File: src/rtl/ex_muldiv_unit.sv
// Iterative RV32M multiply/divide unit for the EX stage; stalls the pipeline through busy_wait.
// Define FAST_MUL_EN to compute multiplies with a single-cycle product instead of the shift-add loop.
module ex_muldiv_unit #(
  parameter int XLEN = 32
) (
  input  logic            clk,
  input  logic            reset,
  input  logic [4:0]      in_alu_op,
  input  logic [XLEN-1:0] in_data1,
  input  logic [XLEN-1:0] in_data2,
  input  logic            in_valid,
  output logic [XLEN-1:0] out_result,
  output logic            out_done,
  output logic            busy_wait
);

  typedef enum logic [1:0] {IDLE, RUN, FIX, DONE} state_t;

  state_t              state_q, state_d;
  logic [5:0]          cnt_q, cnt_d;
  logic [2*XLEN-1:0]   acc_q, acc_d;
  logic [XLEN-1:0]     b_q, b_d;
  logic [2:0]          op_q, op_d;
  logic                neg_q, neg_d;
  logic                rneg_q, rneg_d;
  logic [XLEN-1:0]     result_q, result_d;

  logic [2:0]          fn;
  logic                start, s1, s2, a_neg, b_neg, div0, ovf;
  logic [XLEN-1:0]     a_mag, b_mag;
  logic [XLEN:0]       mul_sum, div_shift, div_diff;
  logic [2*XLEN-1:0]   prod;
  logic [XLEN-1:0]     quo, rem;

  assign fn    = in_alu_op[2:0];
  assign start = in_valid & (in_alu_op[4:3] == 2'b01) & (state_q == IDLE) & ~reset;
  assign s1    = (fn == 3'b001) | (fn == 3'b010) | (fn == 3'b100) | (fn == 3'b110);
  assign s2    = (fn == 3'b001) | (fn == 3'b100) | (fn == 3'b110);
  assign a_neg = s1 & in_data1[XLEN-1];
  assign b_neg = s2 & in_data2[XLEN-1];
  assign a_mag = a_neg ? -in_data1 : in_data1;
  assign b_mag = b_neg ? -in_data2 : in_data2;
  assign div0  = fn[2] & (in_data2 == '0);
  assign ovf   = fn[2] & ~fn[0] & (in_data1 == {1'b1, {(XLEN-1){1'b0}}}) & (in_data2 == '1);

  assign busy_wait  = start | (state_q == RUN) | (state_q == FIX);
  assign out_done   = (state_q == DONE);
  assign out_result = result_q;

  // acc holds {partial product / remainder, multiplier / quotient}
  assign mul_sum   = {1'b0, acc_q[2*XLEN-1:XLEN]} + (acc_q[0] ? {1'b0, b_q} : {(XLEN+1){1'b0}});
  assign div_shift = acc_q[2*XLEN-1:XLEN-1];
  assign div_diff  = div_shift - {1'b0, b_q};

`ifdef FAST_MUL_EN
  logic [2*XLEN-1:0] wide_a, wide_b;
  assign wide_a = {{XLEN{neg_q & acc_q[XLEN-1]}}, acc_q[XLEN-1:0]};
  assign wide_b = {{XLEN{rneg_q & b_q[XLEN-1]}}, b_q};
  assign prod   = $signed(wide_a) * $signed(wide_b);
`else
  assign prod   = neg_q ? -acc_q : acc_q;
`endif
  assign quo = neg_q  ? -acc_q[XLEN-1:0]      : acc_q[XLEN-1:0];
  assign rem = rneg_q ? -acc_q[2*XLEN-1:XLEN] : acc_q[2*XLEN-1:XLEN];

  always_comb begin
    state_d  = state_q;
    cnt_d    = cnt_q;
    acc_d    = acc_q;
    b_d      = b_q;
    op_d     = op_q;
    neg_d    = neg_q;
    rneg_d   = rneg_q;
    result_d = result_q;
    case (state_q)
      IDLE: begin
        if (start) begin
          op_d  = fn;
          cnt_d = '0;
          if (div0) begin
            // Quotient all ones, remainder is the raw dividend.
            acc_d   = {in_data1, {XLEN{1'b1}}};
            neg_d   = 1'b0;
            rneg_d  = 1'b0;
            state_d = FIX;
          end else if (ovf) begin
            acc_d   = {{XLEN{1'b0}}, 1'b1, {(XLEN-1){1'b0}}};
            neg_d   = 1'b0;
            rneg_d  = 1'b0;
            state_d = FIX;
`ifdef FAST_MUL_EN
          end else if (!fn[2]) begin
            // Raw operands and their signedness feed the single-cycle product.
            acc_d   = {{XLEN{1'b0}}, in_data1};
            b_d     = in_data2;
            neg_d   = s1;
            rneg_d  = s2;
            state_d = FIX;
`endif
          end else begin
            acc_d   = {{XLEN{1'b0}}, a_mag};
            b_d     = b_mag;
            neg_d   = a_neg ^ b_neg;
            rneg_d  = a_neg;
            state_d = RUN;
          end
        end
      end
      RUN: begin
        if (op_q[2]) begin
          if (!div_diff[XLEN]) acc_d = {div_diff[XLEN-1:0], acc_q[XLEN-2:0], 1'b1};
          else                 acc_d = {div_shift[XLEN-1:0], acc_q[XLEN-2:0], 1'b0};
        end else begin
          acc_d = {mul_sum, acc_q[XLEN-1:1]};
        end
        cnt_d = cnt_q + 6'd1;
        if (cnt_q == 6'(XLEN-1)) state_d = FIX;
      end
      FIX: begin
        if (op_q[2])               result_d = op_q[1] ? rem : quo;
        else if (op_q[1:0] == 2'b00) result_d = prod[XLEN-1:0];
        else                       result_d = prod[2*XLEN-1:XLEN];
        state_d = DONE;
      end
      default: state_d = IDLE;
    endcase
  end

  always_ff @(posedge clk or posedge reset) begin
    if (reset) begin
      state_q  <= IDLE;
      cnt_q    <= '0;
      acc_q    <= '0;
      b_q      <= '0;
      op_q     <= '0;
      neg_q    <= 1'b0;
      rneg_q   <= 1'b0;
      result_q <= '0;
    end else begin
      state_q  <= state_d;
      cnt_q    <= cnt_d;
      acc_q    <= acc_d;
      b_q      <= b_d;
      op_q     <= op_d;
      neg_q    <= neg_d;
      rneg_q   <= rneg_d;
      result_q <= result_d;
    end
  end

endmodule

File: config.mk
export PLATFORM = asap7
export DESIGN_NAME = ex_muldiv_unit
export DESIGN_NICKNAME = d
export VERILOG_FILES = /design/src/rtl/ex_muldiv_unit.sv
export SDC_FILE = /design/constraint.sdc
export NUM_CORES = 1
export LEC_CHECK = 0
export BUFFER_PORTS_ARGS = -buffer_cell BUFx2_ASAP7_75t_R
export CAP_MARGIN = 20
export CORE_MARGIN = 0.5
export CORE_UTILIZATION = 41
export CORNER = BC
export CTS_CLUSTER_SIZE = 24
export DETAILED_ROUTE_END_ITERATION = 10
export SLEW_MARGIN = 5
export SYNTH_ARGS = -nofsm -noshare
export SYNTH_HDL_FRONTEND = slang
export SYNTH_SLANG_ARGS = --single-unit
File: constraint.sdc
# times in ps, capacitances in fF
create_clock -name clk -period 610 [get_ports clk]
set_clock_uncertainty 15 [all_clocks]
set_input_delay 30.5 -clock clk [delete_from_list [all_inputs] [get_ports clk]]
set_output_delay 30.5 -clock clk [all_outputs]
set_load 0.5 [all_outputs]
==> flow_summary_export.csv, run 1 <==
group,metric,value,unit
synthesis,netlist_area,270.8,sq um
global_routing,grt_usage,0.1288,
sta,min_period,465.3,ps
final_layout,mostFrequentLayoutCells,"AO21x1, BUFx2, XNOR2x2, AND2x2",
detailed_routing,vias,22312,
floorplanning,core,657.9,sq um
power_and_ir_drop,powerDensity,20270,nW/um^2
final_layout,drive_gt1_frac,0.4561,
floorplanning,die_width,26.70,microns
sta,holdWs,3.829,ps
worst_setup_path,slowest_delay,79,ps
worst_setup_path,critPathTopFamily,"compound AO/OA/AOI/OAI gates",
clock_tree,path_clk_slew,11,ps
worst_setup_path,path_buf_inv,2,
worst_setup_path,worst_setup_path_end_kind,"register",
synthesis,ys.flop_type,"DFFASRHQNx1",
global_routing,grt_overflow,0,
power_and_ir_drop,fin_total_pwr,6001,uW
worst_setup_path,crit_required,652,ps
synthesis,async_reset_ff_frac,1.000,
synthesis,synth_largest_type_area_fraction,0.1974,
detailed_routing,routedWlPerCell,2.837,microns
synthesis,ys_seq_area_frac,0.1974,
synthesis,yosys.area.top_type,"DFFASRHQNx1",
power_and_ir_drop,max-vdd-ir-drop,5.467,mV
final_layout,fin_util,0.4501,
detailed_routing,drt_iter0_drc,474,
final_layout,final_common_cell,"AO21x1",
sta,min_period_over_period,0.7628,
detailed_routing,ant_nets,0,
clock_tree,cts_root_buffer,"BUFx8",
floorplanning,dieHeight,26.70,microns
final_layout,final_cell_count_no_fill,2696,
outcome,status,"complete, no violations",
detailed_routing,drt_wl_total,7.649,mm
final_layout,num_antenna_cells,0,
final_layout,nFillCells,3533,
sta,tightest_slew,230.6,ps
synthesis,syn_avg_cell_area,0.1221,sq um
synthesis,syn_inst,2218,
detailed_routing,drc,0,
worst_setup_path,critical_path.cell_chain,"BUFx6f, NOR2x1, XNOR2x2, AO32x1, AND2x2, AND2x2, AO221x1, AO221x1, XNOR2x2, OA21x2, AO222x2, BUFx2",
worst_setup_path,slowest_stage,"DFFASRHQNx1",
global_routing,grt_pass1_wl,11.30,mm
clock_tree,cts_buffers,17,
global_routing,grt_pass1_vias,19389,
floorplanning,num_rows,95,
floorplanning,dieArea,712.8,sq um
place,gp_congestion,0.6294,
worst_setup_path,worstSetupPathType,"reg2reg",
sta,finalSetupViolCount,0,
final_layout,multi_input_area,197.5,sq um
place,hpwlAfterDp,5.838,mm
synthesis,synth_area_leaders,"DFFASRHQNx1, XNOR2x2, AO21x1, AND2x2, BUFx2",
final_layout,nets,2519,
sta,finalMaxSlewViolations,0,
clock_tree,clock_path_buffers,2,
clock_tree,h-tree-depth,4,
floorplanning,ios,106,
flow_run,maxCapViolCount,0,
power_and_ir_drop,power.leakage,0.1866,uW
detailed_routing,vias_per_cell,8.276,
place,portBuffers,105,
worst_setup_path,cp_max_fo,76,
worst_setup_path,r2r_cells,12,
clock_tree,clk_latency,69,ps
clock_tree,cts_tree,"built",
worst_setup_path,startpoint_type,"register",
floorplanning,start_util,0.4116,
synthesis,ys_seq_elements,141,
sta,hold_violations,0,
worst_setup_path,crit_arrival,507,ps
worst_setup_path,crit_cells,12,
sta,tns,0,ps
min_path,whs_path_depth,5,
final_layout,regArea,53.45,sq um
global_routing,grt_max_degree,77,
clock_tree,cts.sinks,141,
sta,fmax,2149,MHz
sta,max_slew_margin,0.2794,
synthesis,ys_warn_count,1,
final_layout,areaGrowthSynthToFinish,9.353,%
clock_tree,cts_setup_buffers,0,
detailed_routing,dr.pass1.iters,4,
place,dpl.cell_count,2529,
synthesis,yosysUniqueCellTypes,45,
min_path,hp-class,"in2reg",
sta,rsz0062_at_grt,"false",
-- cells in the mapped netlist, types with 8 or more instances --
cell type	instances
OA211x2	60
AO22x1	18
AND4x1	45
OA21x2	124
AND5x1	17
AND3x1	86
NAND2x1	102
OR4x1	23
BUFx2	184
AO221x1	30
AOI22x1	29
OA22x2	8
XNOR2x2	226
AO31x2	13
INVx1	129
AO222x2	19
AOI21x1	43
OAI21x1	53
AND2x2	203
AOI211x1	10
DFFASRHQNx1	141
XOR2x2	66
MAJx2	33
NOR2x1	79
AO32x1	26
OA222x2	8
OR2x2	57
OR3x1	74
AO21x1	271
-- sequential cells by signal (all words and copies together), names as in the netlist --
signal / flops
acc_q: 64
b_q: 32
out_result: 32
cnt_q: 6
op_q: 3
state_q: 2
neg_q: 1
rneg_q: 1
-- worst paths after layout --
path                                start        endpoint  slack, ps
max in group asynchronous           reset         b_q[10]        511
max                              acc_q[0]       acc_q[57]        145
min in group asynchronous           reset       acc_q[10]          4
max reg2reg                      acc_q[0]       acc_q[57]        145
min reg2reg                out_result[30]  out_result[30]         23
min                          in_data1[23]       acc_q[23]          4
-- metrics by stage --
step / area (sq um) / setup slack, ps
2_1_floorplan: 276.9 / 45.77
3_3_place_gp: 279.2 / 144.7
3_5_place_dp: 279.2 / 141.0
4_1_cts: 295.8 / 172.9
5_1_grt: 296.1 / 153.6
6_report: 296.1 / 144.7
-- worst register-to-register path: stages (launching register included) --
cell and delay (ps):
DFFASRHQNx1 79, BUFx6f 40, NOR2x1 88, XNOR2x2 31, AO32x1 26, AND2x2 22, AND2x2 16, AO221x1 28
AO221x1 28, XNOR2x2 19, OA21x2 16, AO222x2 29, BUFx2 14
-- logic make-up after synthesis --
kind of cell / Yosys count / synth area share
flip-flops: 141 / 0.1974
AO/OA/AOI/OAI: 729 / 0.3048
XOR/XNOR: 292 / 0.1729
adder cells (fa/ha/maj): 35 / 0.01750
buffers and inverters: 320 / 0.07296
AND/OR/NAND/NOR: 700 / 0.2343
other: 1 / 0.0001615
-- where the power goes --
part / leakage [uW] / internal [uW] / total, uW / switching (uW)
combinational: 0.163 / 2500 / 4460 / 1960
clock: 0.00661 / 286 / 469 / 182
sequential: 0.0167 / 619 / 1070 / 452
total: 0.187 / 3410 / 6000 / 2600
-- routing by layer --
layer	wire, microns	track usage	vias to the layer above
M1	-	-	8137
M3	3849	0.2680	1379
M6	0	0	0
M2	2930	0.3051	12647
M7	0	0	-
M4	677	0.02477	149
M5	192	0.02730	0
-- area by class of cell --
type                       instances  share of cell area
tie                              141             0.02083
multi-input combinational       1756              0.6671
clock inverter                    12            0.003545
inverter                         129             0.01915
tap                              238             0.02344
timing repair buffer             259             0.06573
sequential                       141              0.1805
clock buffer                      20             0.01970
-- what timing repair did --
action,in CTS,in global routing
gates resized for setup,0,0
hold endpoints to repair,109,0
endpoints found under the setup margin,0,0
hold buffers,134,0
(Power assumes the default switching activity.)
==> run 2: changes to the inputs <==
==> constraint.sdc (replaced) <==
# times in ps, capacitances in fF
create_clock -name clk -period 460 [get_ports clk]
set_clock_uncertainty 15 [all_clocks]
set_input_delay 23 -clock clk [delete_from_list [all_inputs] [get_ports clk]]
set_output_delay 23 -clock clk [all_outputs]
set_load 0.5 [all_outputs]
==> run 2 against run 1 <==
Effect of this change:
- fmax rose by 11%
- clock-buffer cell count stayed put
- global-route usage up 0.56 points
- via count is 2.8% higher
- setup slack got worse by 100 ps
- largest power group unchanged
==> flow_summary_export.csv, run 2 (synthesis results as in run 1) <==
group,metric,value,unit
outcome,status,"complete, no violations",
worst_setup_path,worstSetupPathType,"reg2reg",
final_layout,regMostFlops,"acc_q",
power_and_ir_drop,max-vdd-ir-drop,7.620,mV
worst_setup_path,rrSetupSlack,40,ps
global_routing,grt_pass1_vias,19988,
floorplanning,dieArea,712.8,sq um
worst_setup_path,critical_path.cell_chain,"BUFx6f, INVx1, OA211x2, OA31x2, OA21x2, OA31x2, AO221x1, AO221x1, XNOR2x2, OA21x2, AO222x2, BUFx2",
clock_tree,cts.hold.buffers_added,173,
clock_tree,cts_setup_buffers,0,
place,portBuffers,105,
sta,hold_violations,0,
sta,finalMaxSlewViolations,0,
flow_run,maxCapViolCount,0,
detailed_routing,dr_wl_m4,836,microns
final_layout,mostFrequentLayoutCells,"BUFx2, AO21x1, XNOR2x2, AND2x2",
worst_setup_path,timing.rr.start,"acc_q[0]",
sta,min_period,420.0,ps
min_path,hold_end,"acc_q[55]",
worst_setup_path,worst_setup_path_end_kind,"register",
final_layout,areaGrowthSynthToFinish,12.15,%
detailed_routing,drt_wl_total,7.981,mm
min_path,whs_path_depth,6,
worst_setup_path,r2r_cells,12,
floorplanning,num_rows,95,
floorplanning,start_util,0.4116,
power_and_ir_drop,powerDensity,26690,nW/um^2
sta,tns,0,ps
clock_tree,h-tree-depth,4,
worst_setup_path,cp_max_fo,56,
power_and_ir_drop,intPower,4600,uW
sta,holdWs,1.908,ps
sta,finalSetupViolCount,0,
min_path,min_from,"in_data1[23]",
clock_tree,path_clk_slew,11,ps
final_layout,drive_gt1_frac,0.4755,
power_and_ir_drop,power.leakage,0.1925,uW
sta,max_slew_margin,0.2792,
clock_tree,cts_tree,"built",
final_layout,final_common_cell,"BUFx2",
detailed_routing,wl_m3,3.959,mm
detailed_routing,vias,22926,
sta,rsz0062_at_grt,"false",
worst_setup_path,crit_required,502,ps
detailed_routing,drt-m2-wl,3.051,mm
final_layout,num_antenna_cells,0,
final_layout,regArea,53.45,sq um
final_layout,multi_input_area,197.5,sq um
place,hpwlAfterDp,6.033,mm
floorplanning,core,657.9,sq um
power_and_ir_drop,p_switching,3504,uW
clock_tree,cts.sinks,141,
clock_tree,ctsResizeCount,0,
clock_tree,clk_latency,64,ps
worst_setup_path,slowest_stage,"DFFASRHQNx1",
worst_setup_path,slowest_delay,68,ps
clock_tree,cts_root_buffer,"BUFx8",
floorplanning,dieHeight,26.70,microns
sta,tightest_slew,230.7,ps
sta,setup_slack,39.99,ps
detailed_routing,drt_iter0_drc,594,
power_and_ir_drop,pwr-share-seq,0.158,
floorplanning,die_width,26.70,microns
global_routing,grt_overflow,0,
detailed_routing,vias_per_cell,8.226,
min_path,hp-class,"in2reg",
floorplanning,ios,106,
worst_setup_path,crit_arrival,462,ps
worst_setup_path,r2r-end,"acc_q[57]",
final_layout,nets,2610,
worst_setup_path,startpoint_type,"register",
global_routing,grt_max_degree,95,
clock_tree,clock_path_buffers,2,
detailed_routing,drc,0,
power_and_ir_drop,clockPowerShare,0.076,
detailed_routing,ant_nets,0,
global_routing,grt_usage,0.1344,
sta,fmax,2381,MHz
detailed_routing,routedWlPerCell,2.864,microns
final_layout,nFillCells,3555,
clock_tree,cts_buffers,17,
sta,min_period_over_period,0.9131,
place,dpl_worst_slack,45.59,ps
power_and_ir_drop,switching_share,0.4324,
place,gp_congestion,0.6333,
final_layout,largest_reg_flops,64,
power_and_ir_drop,pwr-share-comb,0.766,
detailed_routing,dr.pass1.iters,4,
global_routing,grt_pass1_wl,11.71,mm
-- run 2: cell types whose count changed in the layout (fill, tap and decap cells not counted), sizes merged --
cell | previous run | this run
BUF | 279 | 370
-- run 2: layer usage --
layer	global-route usage	up-vias	part of all wire
M6	0	0	0
M2	0.3249	12917	0.38
M1	-	8319	-
M5	0.02204	0	0.017
M7	0	-	0
M4	0.03000	121	0.10
M3	0.2758	1569	0.50
-- run 2: area by class of cell --
class / count / area share
Sequential cell: 141 / 0.1760
Multi-Input combinational cell: 1756 / 0.6505
Tap cell: 238 / 0.02285
Clock inverter: 12 / 0.003457
Timing Repair Buffer: 350 / 0.08916
Clock buffer: 20 / 0.01906
Tie cell: 141 / 0.02031
Inverter: 129 / 0.01868
-- run 2: worst max path at each step --
| stage | to | start | slack (ps) |
|---|---|---|---|
| after floorplan | acc_q[57] | acc_q[0] | 2 |
| after global placement | acc_q[56] | in_data2[3] | 50 |
| after detailed placement | acc_q[56] | in_data2[3] | 46 |
| after CTS | acc_q[57] | acc_q[0] | 28 |
| after global routing | acc_q[57] | acc_q[0] | 21 |
| final | acc_q[57] | acc_q[0] | 40 |
-- run 2: critical path, delay by kind of cell, from the launching register on --
kind / cells / cell delay, ps
AOI/OAI and AO/OA: 8 / 211
xor gates and xnor gates: 1 / 19
DFF: 1 / 68
buffers and inverters: 3 / 91
-- run 2: per-stage QoR --
step,cells,total power (uW),cell area [sq um],util
3_5_place_dp,2581,7359,284.2,0.4319
2_1_floorplan,2358,6674,277.1,-
6_report,2787,8105,303.7,0.4616
4_1_cts,2786,8043,303.6,0.4615
3_3_place_gp,2581,7321,284.2,0.4319
5_1_grt,2787,8347,303.7,0.4616
-- run 2: power by group through the flow --
stage	clock network [uW]	registers (uW)	logic [uW]
floorplan	0	973	5700
global placement	0	1270	6050
detailed placement	0	1280	6080
CTS	624	1270	6150
global route	641	1300	6410
finish	619	1280	6210
==> run 3: changes to the inputs <==
--- a/config.mk
+++ b/config.mk
@@ -7,7 +7,7 @@
 export LEC_CHECK = 0
 export BUFFER_PORTS_ARGS = -buffer_cell BUFx2_ASAP7_75t_R
 export CAP_MARGIN = 20
-export CORE_MARGIN = 0.5
+export CORE_MARGIN = 1
 export CORE_UTILIZATION = 41
 export CORNER = BC
 export CTS_CLUSTER_SIZE = 24
==> run 3 against run 2 <==
Effect of this change:
- clock power rose by 2%
- via count about the same
- total power increased by 0.51%
- routed wire length is 0.39% higher
- fmax fell by 2.2%
- critical path depth is the same
- sequential power hardly changed
- hold slack worse by 0.10 ps
- combinational power rose by 0.6%
- final cell count up 0.39%
- sequential cell count did not move
- utilization up 0.69 points
- critical path type unchanged
- largest cell class unchanged
==> flow_summary_export.csv, run 3 (synthesis results as in run 1) <==
group,metric,value,unit
worst_setup_path,timing.rr.start,"acc_q[0]",
sta,rsz0062_at_grt,"false",
power_and_ir_drop,pwr-share-comb,0.767,
worst_setup_path,worstSetupPathType,"reg2reg",
outcome,status,"complete, no violations",
worst_setup_path,worst_setup_path_end_kind,"register",
final_layout,mostFrequentLayoutCells,"BUFx2, AO21x1, XNOR2x2, AND2x2",
clock_tree,cts_tree,"built",
sta,min_period_over_period,0.9340,
place,dpl_worst_slack,45.87,ps
floorplanning,dieArea,767.2,sq um
sta,fmax,2328,MHz
sta,min_period,429.6,ps
final_layout,nFillCells,3496,
detailed_routing,dr.pass1.iters,4,
floorplanning,dieHeight,27.70,microns
sta,finalSetupViolCount,0,
place,portBuffers,105,
detailed_routing,vias,22938,
clock_tree,cts_root_buffer,"BUFx8",
floorplanning,start_util,0.4159,
final_layout,drive_gt1_frac,0.4781,
worst_setup_path,path_buf_inv,2,
final_layout,largest_reg_flops,64,
worst_setup_path,critPathTopFamily,"compound AO/OA/AOI/OAI gates",
power_and_ir_drop,power.leakage,0.1936,uW
power_and_ir_drop,clockPowerShare,0.078,
worst_setup_path,startpoint_type,"register",
worst_setup_path,critical_path.cell_chain,"BUFx24, NOR2x1, XNOR2x2, AO32x1, AND2x2, AND2x2, AO221x1, AO221x1, XNOR2x2, OA21x2, AO222x2, BUFx2",
global_routing,grt_pass1_wl,11.76,mm
floorplanning,core,651.0,sq um
place,hpwlAfterDp,6.052,mm
worst_setup_path,slowest_delay,71,ps
power_and_ir_drop,intPower,4655,uW
worst_setup_path,crit_arrival,471,ps
global_routing,grt_overflow,0,
power_and_ir_drop,p_switching,3491,uW
detailed_routing,drc,0,
final_layout,num_antenna_cells,0,
sta,finalMaxSlewViolations,0,
detailed_routing,ant_nets,0,
min_path,hp-class,"in2async",
clock_tree,h-tree-depth,4,
detailed_routing,drt_iter0_drc,509,
final_layout,fin_util,0.4685,
floorplanning,die_width,27.70,microns
power_and_ir_drop,max-vdd-ir-drop,7.507,mV
sta,tightest_slew,232.0,ps
sta,max_slew_margin,0.2750,
detailed_routing,vias_per_cell,8.198,
worst_setup_path,cp_max_fo,66,
floorplanning,ios,106,
flow_run,maxCapViolCount,0,
place,gp_congestion,0.6234,
detailed_routing,routedWlPerCell,2.863,microns
detailed_routing,drt_wl_total,8.012,mm
power_and_ir_drop,pwr-share-seq,0.155,
final_layout,areaGrowthSynthToFinish,12.64,%
sta,hold_violations,0,
clock_tree,cts.sinks,141,
power_and_ir_drop,powerDensity,26710,nW/um^2
global_routing,grt_max_degree,95,
final_layout,final_common_cell,"BUFx2",
clock_tree,path_clk_slew,10,ps
clock_tree,clk_latency,64,ps
worst_setup_path,critPathLaunch,"acc_q[0]",
floorplanning,num_rows,94,
power_and_ir_drop,switching_share,0.4285,
worst_setup_path,slowest_stage,"DFFASRHQNx1",
final_layout,nets,2623,
clock_tree,clock_path_buffers,2,
global_routing,grt_usage,0.1238,
sta,setup_slack,30.36,ps
final_layout,regMostFlops,"acc_q",
worst_setup_path,crit_required,501,ps
global_routing,grt_pass1_vias,20122,
clock_tree,cts_buffers,17,
sta,tns,0,ps
## run 3: changes by cell type in the layout (fill, tap and decap cells not counted), sizes merged
cell	delta
BUF	+16
INV	-3
## run 3: metrics by stage
| step | instance area (sq um) | std cells | power (uW) | hold slack, ps |
|---|---|---|---|---|
| 4_1_cts | 305.0 | 2798 | 8085 | 0.01767 |
| 6_report | 305.0 | 2798 | 8146 | 1.806 |
| 5_1_grt | 305.0 | 2798 | 8384 | 0.5056 |
| 2_1_floorplan | 277.1 | 2358 | 6674 | 9.436 |
| 3_5_place_dp | 284.8 | 2585 | 7373 | 18.51 |
| 3_3_place_gp | 284.8 | 2585 | 7335 | 18.59 |
## run 3: worst min-delay path: cells and delay by family
kind	cells	cell delay, ps
buf+inv	6	79
## run 3: worst paths after layout
check	slack [ps]	cells past startpoint	to
max	30	12	acc_q[57]
min	2	6	acc_q[10]
max reg2reg	30	12	acc_q[57]
min reg2reg	24	1	out_result[30]
max in group asynchronous	346	6	b_q[30]
min in group clk	3	5	acc_q[22]
## run 3: cell type report
class / instances / area [sq um] / area share
Clock buffer: 23 / 6.328 / 0.02075
Multi-Input combinational cell: 1756 / 197.5 / 0.6476
Inverter: 129 / 5.672 / 0.01860
Timing Repair Buffer: 363 / 28.29 / 0.09274
Tap cell: 236 / 6.882 / 0.02256
Sequential cell: 141 / 53.45 / 0.1752
Tie cell: 141 / 6.167 / 0.02022
Clock inverter: 9 / 0.6853 / 0.002247
## run 3: what timing repair did
item | in CTS | in global routing
setup buffers | 0 | 0
hold endpoints to repair | 164 | 0
setup endpoints to repair | 0 | 0
hold buffers | 181 | 0
resized for setup | 0 | 0
## run 3: routing by layer
metal	routed length [microns]	global-route usage	up-vias
M1	-	-	8345
M7	0	0	-
M3	3946	0.2533	1566
M4	783	0.02387	141
M5	188	0.02660	0
M2	3095	0.2973	12886
M6	0	0	0
## run 3: power groups by stage
stage                     sequential (uW)  clock, uW  combinational (uW)
after floorplan                       973          0                5700
after global placement               1260          0                6070
after detailed placement             1260          0                6110
after CTS                            1260        638                6190
after global routing                 1280        653                6450
final                                1260        632                6250
